$ cat config.mk
export PLATFORM = ihp-sg13g2
export DESIGN_NAME = seq_gen_scheduler
export DESIGN_NICKNAME = d
export VERILOG_FILES = /design/src/rtl/seq_sched_pkg.sv /design/src/rtl/rr_arbiter.sv /design/src/rtl/seq_gen_scheduler.sv
export SDC_FILE = /design/constraint.sdc
export NUM_CORES = 1
export LEC_CHECK = 0
export ABC_AREA = 1
export BUFFER_PORTS_ARGS = -buffer_cell sg13g2_buf_2
export CORE_UTILIZATION = 56
export DETAILED_ROUTE_END_ITERATION = 10
export HOLD_SLACK_MARGIN = 0.06
export PLACE_DENSITY_LB_ADDON = 0.3
export SYNTH_ARGS = -nofsm -noshare
export SYNTH_HDL_FRONTEND = slang
export SYNTH_HIERARCHICAL = 1
export SYNTH_SLANG_ARGS = --single-unit
$ cat constraint.sdc
create_clock -name clk -period 1.2 [get_ports clk]
set_input_delay 0.18 -clock clk [delete_from_list [all_inputs] [get_ports clk]]
set_output_delay 0.18 -clock clk [all_outputs]
set_load 0.01 [all_outputs]
$ cat src/rtl/seq_sched_pkg.sv
// Shared definitions for the sequence-generator scheduler.
// Holds the scheduler state type, the default parameter values and a
// helper that gives the width of an index into n items (at least 1 bit).
package seq_sched_pkg;

   localparam int unsigned DefNReq     = 4;
   localparam int unsigned DefSeqLen   = 8;
   localparam int unsigned DefStartLat = 1;

   typedef enum logic [2:0] {
      StIdle,
      StStart,
      StWait,
      StCapture,
      StDone
   } sched_state_e;

   function automatic int unsigned idx_width(input int unsigned n);
      return (n > 1) ? $clog2(n) : 1;
   endfunction

endpackage

$ cat src/rtl/rr_arbiter.sv
// Combinational round-robin arbiter.
// Ports:
//   req      - request vector, one bit per requester
//   last_gnt - index of the most recently serviced requester
//   winner   - one-hot winner, searched from last_gnt+1 upward with wrap;
//              all zero when req is all zero
module rr_arbiter
   import seq_sched_pkg::*;
#(
   parameter int unsigned N_REQ = DefNReq,
   localparam int unsigned IdW  = idx_width(N_REQ)
) (
   input  logic [N_REQ-1:0] req,
   input  logic [IdW-1:0]   last_gnt,
   output logic [N_REQ-1:0] winner
);

   logic found;

   // First pass covers indices above last_gnt, second pass wraps to the rest,
   // so the previous winner is always considered last.
   always_comb begin
      winner = '0;
      found  = 1'b0;
      for (int unsigned i = 0; i < N_REQ; i++) begin
         if (!found && req[i] && (i > 32'(last_gnt))) begin
            winner[i] = 1'b1;
            found     = 1'b1;
         end
      end
      for (int unsigned i = 0; i < N_REQ; i++) begin
         if (!found && req[i] && (i <= 32'(last_gnt))) begin
            winner[i] = 1'b1;
            found     = 1'b1;
         end
      end
   end

endmodule

$ cat src/rtl/seq_gen_scheduler.sv
// Shares one serial sequence generator between N_REQ requesters.
// A round-robin winner is granted, the generator is started, SEQ_LEN serial
// bits are captured MSB-first and returned with the winner's index.
// Ports:
//   clk, rst_n    - clock, asynchronous active-low reset
//   req           - per-requester level request
//   gnt           - one-hot grant, held from START through DONE
//   gen_start     - one-cycle start pulse to the generator
//   gen_data_out  - serial data from the generator
//   done          - one-cycle completion pulse
//   rsp_data      - captured sequence, held until the next done
//   rsp_id        - serviced requester index, held until the next done
//   busy          - high whenever not idle
module seq_gen_scheduler
   import seq_sched_pkg::*;
#(
   parameter int unsigned N_REQ     = DefNReq,
   parameter int unsigned SEQ_LEN   = DefSeqLen,  // must be >= 2
   parameter int unsigned START_LAT = DefStartLat // legal 1..15
) (
   input  logic                        clk,
   input  logic                        rst_n,
   input  logic [N_REQ-1:0]            req,
   output logic [N_REQ-1:0]            gnt,
   output logic                        gen_start,
   input  logic                        gen_data_out,
   output logic                        done,
   output logic [SEQ_LEN-1:0]          rsp_data,
   output logic [idx_width(N_REQ)-1:0] rsp_id,
   output logic                        busy
);

   localparam int unsigned IdW  = idx_width(N_REQ);
   localparam int unsigned BitW = idx_width(SEQ_LEN);
   localparam logic [BitW-1:0] LastBit  = BitW'(SEQ_LEN - 1);
   // Only reached when START_LAT > 1; WAIT counts 0..START_LAT-2.
   localparam logic [3:0]      LastWait = 4'(START_LAT - 2);

   sched_state_e       state_q, state_d;
   logic [N_REQ-1:0]   gnt_q, gnt_d;
   logic [IdW-1:0]     cur_id_q, cur_id_d;
   logic [IdW-1:0]     last_gnt_q, last_gnt_d;
   logic [BitW-1:0]    bit_cnt_q, bit_cnt_d;
   logic [3:0]         wait_cnt_q, wait_cnt_d;
   logic [SEQ_LEN-2:0] shift_q, shift_d;
   logic [SEQ_LEN-1:0] shift_full;
   logic [SEQ_LEN-1:0] rsp_data_q, rsp_data_d;
   logic [IdW-1:0]     rsp_id_q, rsp_id_d;
   logic [N_REQ-1:0]   win_oh;
   logic [IdW-1:0]     win_id;

   rr_arbiter #(
      .N_REQ (N_REQ)
   ) u_rr_arbiter (
      .req      (req),
      .last_gnt (last_gnt_q),
      .winner   (win_oh)
   );

   always_comb begin
      win_id = '0;
      for (int unsigned i = 0; i < N_REQ; i++) begin
         if (win_oh[i]) win_id = IdW'(i);
      end
   end

   assign shift_full = {shift_q, gen_data_out};

   always_comb begin
      state_d    = state_q;
      gnt_d      = gnt_q;
      cur_id_d   = cur_id_q;
      last_gnt_d = last_gnt_q;
      bit_cnt_d  = bit_cnt_q;
      wait_cnt_d = wait_cnt_q;
      shift_d    = shift_q;
      rsp_data_d = rsp_data_q;
      rsp_id_d   = rsp_id_q;
      case (state_q)
         StIdle: begin
            if (|req) begin
               gnt_d    = win_oh;
               cur_id_d = win_id;
               state_d  = StStart;
            end
         end
         StStart: begin
            bit_cnt_d  = '0;
            wait_cnt_d = '0;
            state_d    = (START_LAT > 1) ? StWait : StCapture;
         end
         StWait: begin
            if (wait_cnt_q == LastWait) state_d = StCapture;
            else                        wait_cnt_d = wait_cnt_q + 4'd1;
         end
         StCapture: begin
            shift_d = shift_full[SEQ_LEN-2:0];
            if (bit_cnt_q == LastBit) begin
               // Results are published only on entry to DONE so the outputs
               // keep the previous response for the whole of this service.
               rsp_data_d = shift_full;
               rsp_id_d   = cur_id_q;
               state_d    = StDone;
            end else begin
               bit_cnt_d = bit_cnt_q + 1'b1;
            end
         end
         StDone: begin
            last_gnt_d = cur_id_q;
            gnt_d      = '0;
            state_d    = StIdle;
         end
         default: state_d = StIdle;
      endcase
   end

   always_ff @(posedge clk or negedge rst_n) begin
      if (!rst_n) begin
         state_q    <= StIdle;
         gnt_q      <= '0;
         cur_id_q   <= '0;
         last_gnt_q <= IdW'(N_REQ - 1);
         bit_cnt_q  <= '0;
         wait_cnt_q <= '0;
         shift_q    <= '0;
         rsp_data_q <= '0;
         rsp_id_q   <= '0;
      end else begin
         state_q    <= state_d;
         gnt_q      <= gnt_d;
         cur_id_q   <= cur_id_d;
         last_gnt_q <= last_gnt_d;
         bit_cnt_q  <= bit_cnt_d;
         wait_cnt_q <= wait_cnt_d;
         shift_q    <= shift_d;
         rsp_data_q <= rsp_data_d;
         rsp_id_q   <= rsp_id_d;
      end
   end

   assign gnt       = gnt_q;
   assign gen_start = (state_q == StStart);
   assign done      = (state_q == StDone);
   assign busy      = (state_q != StIdle);
   assign rsp_data  = rsp_data_q;
   assign rsp_id    = rsp_id_q;

endmodule

==> results of run 1 <==
state kept, by name (all words and copies together) (netlist names):
name	count
last_gnt_q	2
bit_cnt_q	3
state_q	3
rsp_id	2
gnt	4
rsp_data	8
shift_q	7
cur_id_q	2
wait_cnt_q	4
logic make-up after synthesis:
logic type             share of synthesized area
DFF                                       0.5925
AOI/OAI and AO/OA                        0.09843
muxes                                    0.01881
and+or+nand+nor                           0.2169
buffers and inverters                    0.07335
final cells by class:
class | count | area share
sequential | 35 | 0.5198
multi-input combinational | 114 | 0.2932
timing repair buffer | 33 | 0.08581
clock inverter | 5 | 0.008251
clock buffer | 9 | 0.03960
inverter | 30 | 0.05336
cells in the mapped netlist, types with 2 or more instances:
master	number
nand3_1	9
nor2b_1	4
nor2_1	13
mux2_1	3
inv_1	25
buf_4	2
dfrbpq_1	35
nand2_1	46
o21ai_1	22
nand2b_1	3
nand2_2	2
a21oi_1	8
inv_2	4
tightest hold or removal path: cells and delay by family:
| family | cells | cell delay (ns) |
|---|---|---|
| AO/OA/AOI/OAI | 1 | 0.06 |
| buffers and inverters | 2 | 0.11 |
per-layer routing:
metal	global-route usage	up-vias	part of all wire
Metal5	0	-	0
Metal1	-	686	-
Metal3	0.09221	16	0.44
Metal4	0	0	0.0099
Metal2	0.1520	552	0.55
path summary, 6_finish.rpt:
kind	start	endpoint	slack, ns	cells after the start
setup reg to reg	last_gnt_q[1]$_DFFE_PN1P_	cur_id_q[0]$_DFFE_PN0P_	0.17	10
min in group asynchronous	rst_n	rsp_data[3]$_DFFE_PN0P_	0.19	1
setup / recovery	state_q[2]$_DFFE_PN0P_	gen_start	0.14	4
hold / removal	gen_data_out	rsp_data[0]$_DFFE_PN0P_	0.16	3
max in group asynchronous	rst_n	wait_cnt_q[2]$_DFFE_PN0P_	0.72	2
hold reg to reg	rsp_data[0]$_DFFE_PN0P_	rsp_data[0]$_DFFE_PN0P_	0.29	2
stage by stage:
step / util / hold WS [ns] / instances
final: 0.6779 / 0.1629 / 226
after global routing: 0.6779 / 0.1651 / 226
after detailed placement: 0.6454 / 0.2854 / 212
after CTS: 0.6779 / 0.1584 / 226
after floorplan: - / 0.2673 / 182
after global placement: 0.6454 / 0.2797 / 212
report_power, final:
part           internal, W  switching, W  total, W
logic             0.000420      0.000579  0.000999
clock network     0.000287      0.000269  0.000556
registers          0.00224      0.000166   0.00241
total              0.00295       0.00101   0.00396
cells in the final DEF, fill, tap and decap left out, types with 2 or more instances in the layout:
master     n
buf_2     24
nand2b_1   3
nor2b_1    4
nor2_1    13
inv_1     30
o21ai_1   22
nand3_1    9
buf_4      9
mux2_1     3
inv_2      4
a21oi_1    8
nand2_2    2
dfrbpq_1  35
nand2_1   46
buf_1      9
==> metrics.yaml, run 1 <==
power:
  ir_drop_mv: 9.628
  p_per_area_mw_per_mm2: 1200
  leakagePower_nw: 115.3
  fin_total_pwr_w: 0.003960
global_routing:
  grt_max_degree: 9
  antenna_found_initial: 0
  grt_pass1_wl_um: 7437
  grt_overflow: 0
  grt_pass1_vias: 1278
  grt_use_total: 0.05925
route:
  dr_wl_metal3_um: 1889
  first_iter_violations: 48
  wl_per_cell_um: 19.15
  totalWireLength_um: 4329
  metal2_length_um: 2397
  drc: 0
  dr_wl_metal4_um: 43
  dr.pass1.iters: 4
  via_count: 1254
  vias_per_cell: 5.549
  antenna_left: 0
floorplan:
  dieHeight_um: 106.9
  dieArea_mm2: 0.01142
  ios: 24
  initial_utilization: 0.5947
  fp-row-count: 18
  tap_cells: 0
  core_mm2: 0.004866
  dieWidth_um: 106.9
worst_setup_path:
  critPathTopFamily: "simple AND/OR/NAND/NOR gates"
  worstSetupPathType: "register to output pin"
  cp_slowest_cell: "dfrbpq_1"
  endpoint_kind: "output pin"
  crit_chain: "inv_4 > nand2_1 > nor2_1 > buf_2"
  cp-start-kind: "register"
  cp.required_ns: 1.02
  slowest_delay_ns: 0.22
  path_buf_inv: 2
  cp_max_fo: 5
  worstPathArrival_ns: 0.88
layout:
  drive_above_1_share: 0.1814
  regArea_mm2: 0.001715
  fin_area_mm2: 0.003299
  n_antenna_cell: 0
  fin_nets: 230
  multi_input_area_um2: 967.1
  fillers: 245
  area_growth_syn_to_layout_pct: 13.98
place:
  dp_slack_ns: 0.1977
  dp_hpwl_um: 3400
  numPortBuffers: 23
  placed_area_mm2: 0.003141
  place.gp.congestion: 0.4736
sta:
  setup_slack_ns: 0.1406
  final_max_slew_viol_count: 0
  max-slew-margin-rel: 0.8688
  rsz0062_at_grt: "no"
  clock.fmax_ghz: 0.9439
  setup_viol: 0
  worst_pin_slew_ns: 0.3290
  setup-tns-final_ns: 0
  drv_fanout: 0
  hold_violations: 0
  fin_skew_ns: 0.004611
  fin_crit_ns: 1.059
  finalCritPeriodShare: 0.8829
cts:
  numClockSinks: 35
  cts_buffers: 9
  cts-root-buf: "buf_4"
  cts_tree: "built"
  h-tree-depth: 3
  clk_path_buf_depth: 2
  hold_buffers: 0
  clock_latency_ns: 0.22
  post_cts_resized: 0
  cts_setup_buffers: 0
  path_clk_slew_ns: 0.04
hold_path:
  hp-class: "input pin to register"
logic_synthesis:
  synth_nets: 189
  synth_ff_type: "dfrbpq_1"
  synth_area_per_cell_um2: 15.90
  synthCells: 182
  synthTopCellsByArea: "dfrbpq_1 59%, nand2_1 12%, o21ai_1 6.9%"
  synth_top_area_frac: 0.5925
  synth_seq_cells: 35
  yosysUniqueCellTypes: 19
  yosysTopAreaCell: "dfrbpq_1"
  netlist_area_mm2: 0.002894
  yosysWarningCount: 4
  ys_seq_area_frac: 0.5925
job:
  drv_cap: 0
status:
  outcome: "complete, no violations"
Note: power is estimated with default switching activity, not from simulation.
==> inputs of run 2 (changes only) <==
CORE_UTILIZATION = 55   (was 56)
CTS_BUF_LIST = sg13g2_buf_8   (was default)
==> metrics.yaml, run 2 (synthesized netlist as in run 1, its figures left out) <==
route:
  vias_per_cell: 5.677
  totalWireLength_um: 4597
  antenna_left: 0
  wl_per_cell_um: 20.34
  first_iter_violations: 82
  drc: 0
  via_count: 1283
  dr.pass1.iters: 4
floorplan:
  core_mm2: 0.004899
  dieWidth_um: 107.5
  fp-row-count: 18
  initial_utilization: 0.5907
  dieHeight_um: 107.5
  dieArea_mm2: 0.01156
  tap_cells: 0
  ios: 24
sta:
  clock.fmax_ghz: 0.9925
  fin_skew_ns: 0.002312
  setup_viol: 0
  setup-tns-final_ns: 0
  worst_pin_slew_ns: 0.3425
  hold_violations: 0
  finalCritPeriodShare: 0.8396
  drv_fanout: 0
  fin_crit_ns: 1.008
  rsz0062_at_grt: "no"
  hold_ws_ns: 0.2144
  final_max_slew_viol_count: 0
  max-slew-margin-rel: 0.8634
cts:
  hold_buffers: 0
  clock_latency_ns: 0.16
  cts-root-buf: "buf_8"
  clk_path_buf_depth: 2
  path_clk_slew_ns: 0.03
  cts_tree: "built"
  cts_setup_buffers: 0
  h-tree-depth: 3
  numClockSinks: 35
  cts_buffers: 9
  post_cts_resized: 0
worst_setup_path:
  crit_path_start: "last_gnt_q[0]$_DFFE_PN1P_"
  worstSetupPathType: "register to register"
  worstPathArrival_ns: 1.05
  cp.required_ns: 1.24
  rrSetupSlack_ns: 0.19
  cp-start-kind: "register"
  crit-reg2reg-launch: "last_gnt_q[0]$_DFFE_PN1P_"
  endpoint_kind: "register"
  cp_max_fo: 3
layout:
  final_common_cell: "nand2_1"
  fin_area_mm2: 0.003384
  largest_reg_flops: 8
  drive_above_1_share: 0.1903
  fin_nets: 230
  n_antenna_cell: 0
  layout_common_cells: "46 x nand2_1, 35 x dfrbpq_1, 30 x inv_1"
  final_cell_count_no_fill: 226
  area_growth_syn_to_layout_pct: 16.93
hold_path:
  hp-class: "input pin to register"
  min_from: "gen_data_out"
global_routing:
  grt_overflow: 0
  grt_max_degree: 9
  grt_pass1_wl_um: 7538
  grt_use_total: 0.06017
  antenna_found_initial: 0
  grt_pass1_vias: 1291
power:
  ir_drop_mv: 26.35
  leakagePower_nw: 112.8
  fin_total_pwr_w: 0.004332
  p_per_area_mw_per_mm2: 1280
status:
  outcome: "complete, no violations"
place:
  dp_hpwl_um: 3583
  numPortBuffers: 23
  placed_area_mm2: 0.003144
  place_inst: 212
  place.gp.congestion: 0.4494
job:
  drv_cap: 0
## run 2: layer usage
layer   vias to the layer above  global-route usage  wire, um
Metal5                        -                   0         8
Metal4                        4                   0        61
Metal3                       19             0.08825      1828
Metal2                      574              0.1614      2699
Metal1                      686                   -         -
## run 2: worst max-delay path, cell delays in order, from the launching register on
cell      delay, ns
dfrbpq_1       0.18
inv_1          0.06
inv_2          0.04
nand3_1        0.06
nand3_1        0.12
nor2b_2        0.09
nand3_1        0.09
nand2_1        0.07
inv_1          0.04
a21oi_1        0.07
o21ai_1        0.06
## run 2: area by class of cell
| cell class | instances | area [um2] |
|---|---|---|
| Clock inverter | 5 | 27.22 |
| Sequential cell | 35 | 1715 |
| Inverter | 30 | 176.0 |
| Fill cell | 250 | 1515 |
| Clock buffer | 9 | 212.3 |
| Timing Repair Buffer | 33 | 286.7 |
| Multi-Input combinational cell | 114 | 967.1 |
## run 2: final timing paths
| path | cells past startpoint | endpoint |
|---|---|---|
| worst min-delay path | 3 | shift_q[0]$_DFFE_PN0P_ |
| worst min register to register | 2 | rsp_data[1]$_DFFE_PN0P_ |
| min in group asynchronous | 1 | state_q[1]$_DFFE_PN0P_ |
| worst max register to register | 10 | cur_id_q[0]$_DFFE_PN0P_ |
| max in group asynchronous | 3 | rsp_id[1]$_DFFE_PN0P_ |
| worst max-delay path | 10 | cur_id_q[0]$_DFFE_PN0P_ |
## run 2: where the power goes
part           switching (W)  total, W  internal, W
combinational       0.000611   0.00103     0.000421
sequential          0.000176   0.00242      0.00224
clock               0.000317  0.000879     0.000562
total                0.00110   0.00433      0.00323
## run 2: stage by stage
stage               worst slack (ns)  utilization
floorplan                     0.3289            -
global placement              0.2596       0.6419
detailed placement            0.2105       0.6419
CTS                           0.1949       0.6907
global route                 0.06362       0.6907
finish                        0.1925       0.6907
==> inputs of run 3 (changes only) <==
ABC_AREA = 0   (was 1)
clock period = 0.98 ns   (was 1.2 ns; I/O delays follow)
==> metrics.yaml, run 3 <==
status:
  outcome: "complete, no violations"
floorplan:
  dieWidth_um: 108.0
  dieArea_mm2: 0.01167
  dieHeight_um: 108.0
  core_mm2: 0.004932
  ios: 24
  fp-row-count: 18
  initial_utilization: 0.5946
  tap_cells: 0
cts:
  cts-root-buf: "buf_8"
  numClockSinks: 35
  clk_path_buf_depth: 2
  clock_latency_ns: 0.17
  h-tree-depth: 3
  cts_tree: "built"
  hold_buffers: 0
  path_clk_slew_ns: 0.03
  cts_buffers: 9
route:
  totalWireLength_um: 4718
  drc: 0
  first_iter_violations: 43
  antenna_left: 0
  wl_per_cell_um: 23.71
  via_count: 1190
  dr.pass1.iters: 4
  vias_per_cell: 5.980
sta:
  finalCritPeriodShare: 0.9611
  final_max_slew_viol_count: 0
  worst_pin_slew_ns: 0.2316
  clock.fmax_ghz: 1.062
  fin_skew_ns: 0.003802
  setup_viol: 0
  max-slew-margin-rel: 0.9076
  setup-tns-final_ns: 0
  drv_fanout: 0
  hold_violations: 0
  fin_crit_ns: 0.9419
logic_synthesis:
  synthTopCellsByArea: "dfrbpq_1 58%, mux2_1 12%, o21ai_1 4.0%"
  netlist_area_mm2: 0.002932
  yosysTopAreaCell: "dfrbpq_1"
  ys_seq_area_frac: 0.5848
  synth_area_per_cell_um2: 20.22
  yosysWarningCount: 4
  synth_seq_cells: 35
  synth_top_area_frac: 0.5848
  synth_common_cells: "35 x dfrbpq_1, 20 x mux2_1, 13 x o21ai_1"
  synthCells: 145
  yosysUniqueCellTypes: 25
  synthMostInstantiatedCell: "dfrbpq_1"
  synth_ff_type: "dfrbpq_1"
  synth_nets: 152
layout:
  n_antenna_cell: 0
  largest_reg_flops: 8
  fillers: 207
  postLayoutCoreUtil: 0.7185
  area_growth_syn_to_layout_pct: 20.85
  final_common_cell: "dfrbpq_1"
  layout_common_cells: "34 x dfrbpq_1, 25 x buf_2, 20 x mux2_1"
  final_cell_count_no_fill: 199
  fin_nets: 203
  drive_above_1_share: 0.2764
worst_setup_path:
  worstSetupPathType: "register to register"
  crit_chain: "inv_1 > buf_4 > nor2b_1 > o21ai_1 > a21oi_2 > a21o_1 > mux2_1"
  endpoint_kind: "register"
  slowest_delay_ns: 0.18
  cp_slowest_cell: "dfrbpq_1"
  worstPathArrival_ns: 0.99
  cp_max_fo: 6
  path_buf_inv: 2
  cp.required_ns: 1.03
  cp-start-kind: "register"
  critPathTopFamily: "compound AO/OA/AOI/OAI gates"
global_routing:
  grt_pass1_wl_um: 7610
  grt_max_degree: 9
  grt_pass1_vias: 1248
  grt_overflow: 0
  antenna_found_initial: 0
  grt_use_total: 0.05875
power:
  ir_drop_mv: 9.999
  p_per_area_mw_per_mm2: 1654
  leakagePower_nw: 115.3
place:
  place.gp.congestion: 0.4547
  dp_hpwl_um: 3599
  numPortBuffers: 23
  place_inst: 179
job:
  drv_cap: 0
hold_path:
  hp-class: "input pin to register"
==> run 3: changes by cell type after synthesis, sizes merged, moves of 2 or more <==
cell and change:
and2 +6, nor2b -3, a21oi +3, mux2 +17, o21ai -9, a22oi +5
nor3 +2, or2 +2, nand3 -8, inv -19, a21o +3, nand2 -39
==> run 3: metal layers <==
metal / track usage / up-vias / share of wire / wire (um)
Metal1: - / 634 / - / -
Metal2: 0.1607 / 539 / 0.58 / 2733
Metal5: 0 / - / 0 / 0
Metal3: 0.08449 / 17 / 0.40 / 1906
Metal4: 0 / 0 / 0.017 / 78
==> run 3: power breakdown <==
group | switching [W] | internal (W)
Clock | 0.000382 | 0.000688
Sequential | 0.000285 | 0.00289
Combinational | 0.000729 | 0.000889
Total | 0.00140 | 0.00446
==> run 3: worst paths after layout <==
path                                           start                         to  slack, ns  cells past startpoint
hold / removal                          gen_data_out    rsp_data[0]$_DFFE_PN0P_       0.18                      2
min in group asynchronous                      rst_n     shift_q[1]$_DFFE_PN0P_       0.36                      2
setup reg to reg           last_gnt_q[1]$_DFFE_PN1P_    cur_id_q[0]$_DFFE_PN0P_       0.04                      7
max in group asynchronous                      rst_n    cur_id_q[0]$_DFFE_PN0P_       0.52                      2
hold reg to reg              cur_id_q[0]$_DFFE_PN0P_  last_gnt_q[0]$_DFFE_PN1P_       0.29                      1
setup / recovery           last_gnt_q[1]$_DFFE_PN1P_    cur_id_q[0]$_DFFE_PN0P_       0.04                      7
==> run 3: per-stage QoR <==
| stage | total power (W) | worst slack [ns] | area (um2) | hold slack, ns |
|---|---|---|---|---|
| finish | 0.005860 | 0.03808 | 3544 | 0.1766 |
| global route | 0.006164 | -0.01761 | 3544 | 0.1779 |
| CTS | 0.005784 | 0.0001153 | 3444 | 0.1735 |
| detailed placement | 0.004697 | 0.002481 | 3201 | 0.2906 |
| global placement | 0.004595 | 0.05849 | 3201 | 0.2811 |
| floorplan | 0.004193 | 0.05792 | 2932 | 0.2440 |
==> run 3: logic make-up (layout without fill, tap and decap cells) <==
kind of cell	Yosys count	in the layout	share of synthesized area
buffers and inverters	14	68	0.04270
and+or+nand+nor	42	42	0.1337
muxes	20	20	0.1238
DFF	35	35	0.5848
AOI/OAI and AO/OA	34	34	0.1150
==> run 3: area by class of cell <==
type | count | area (um2) | area share
Sequential cell | 35 | 1716 | 0.4844
Multi-Input combinational cell | 96 | 1105 | 0.3118
Timing Repair Buffer | 43 | 411.9 | 0.1162
Clock buffer | 9 | 212.3 | 0.05991
Inverter | 11 | 70.76 | 0.01997
Clock inverter | 5 | 27.22 | 0.007680
==> run 3: repair_timing <==
action,in CTS,in global routing
gates resized for setup,2,12
setup endpoints to repair,1,17
pin swaps,0,4
setup buffers,0,6
==> run 3: worst register-to-register path, delay by kind of cell (launching register included) <==
family,cells,stage delay [ns]
compound gates,3,0.34
buf+inv,2,0.16
flops,1,0.18
mux,1,0.10
simple gates,1,0.04
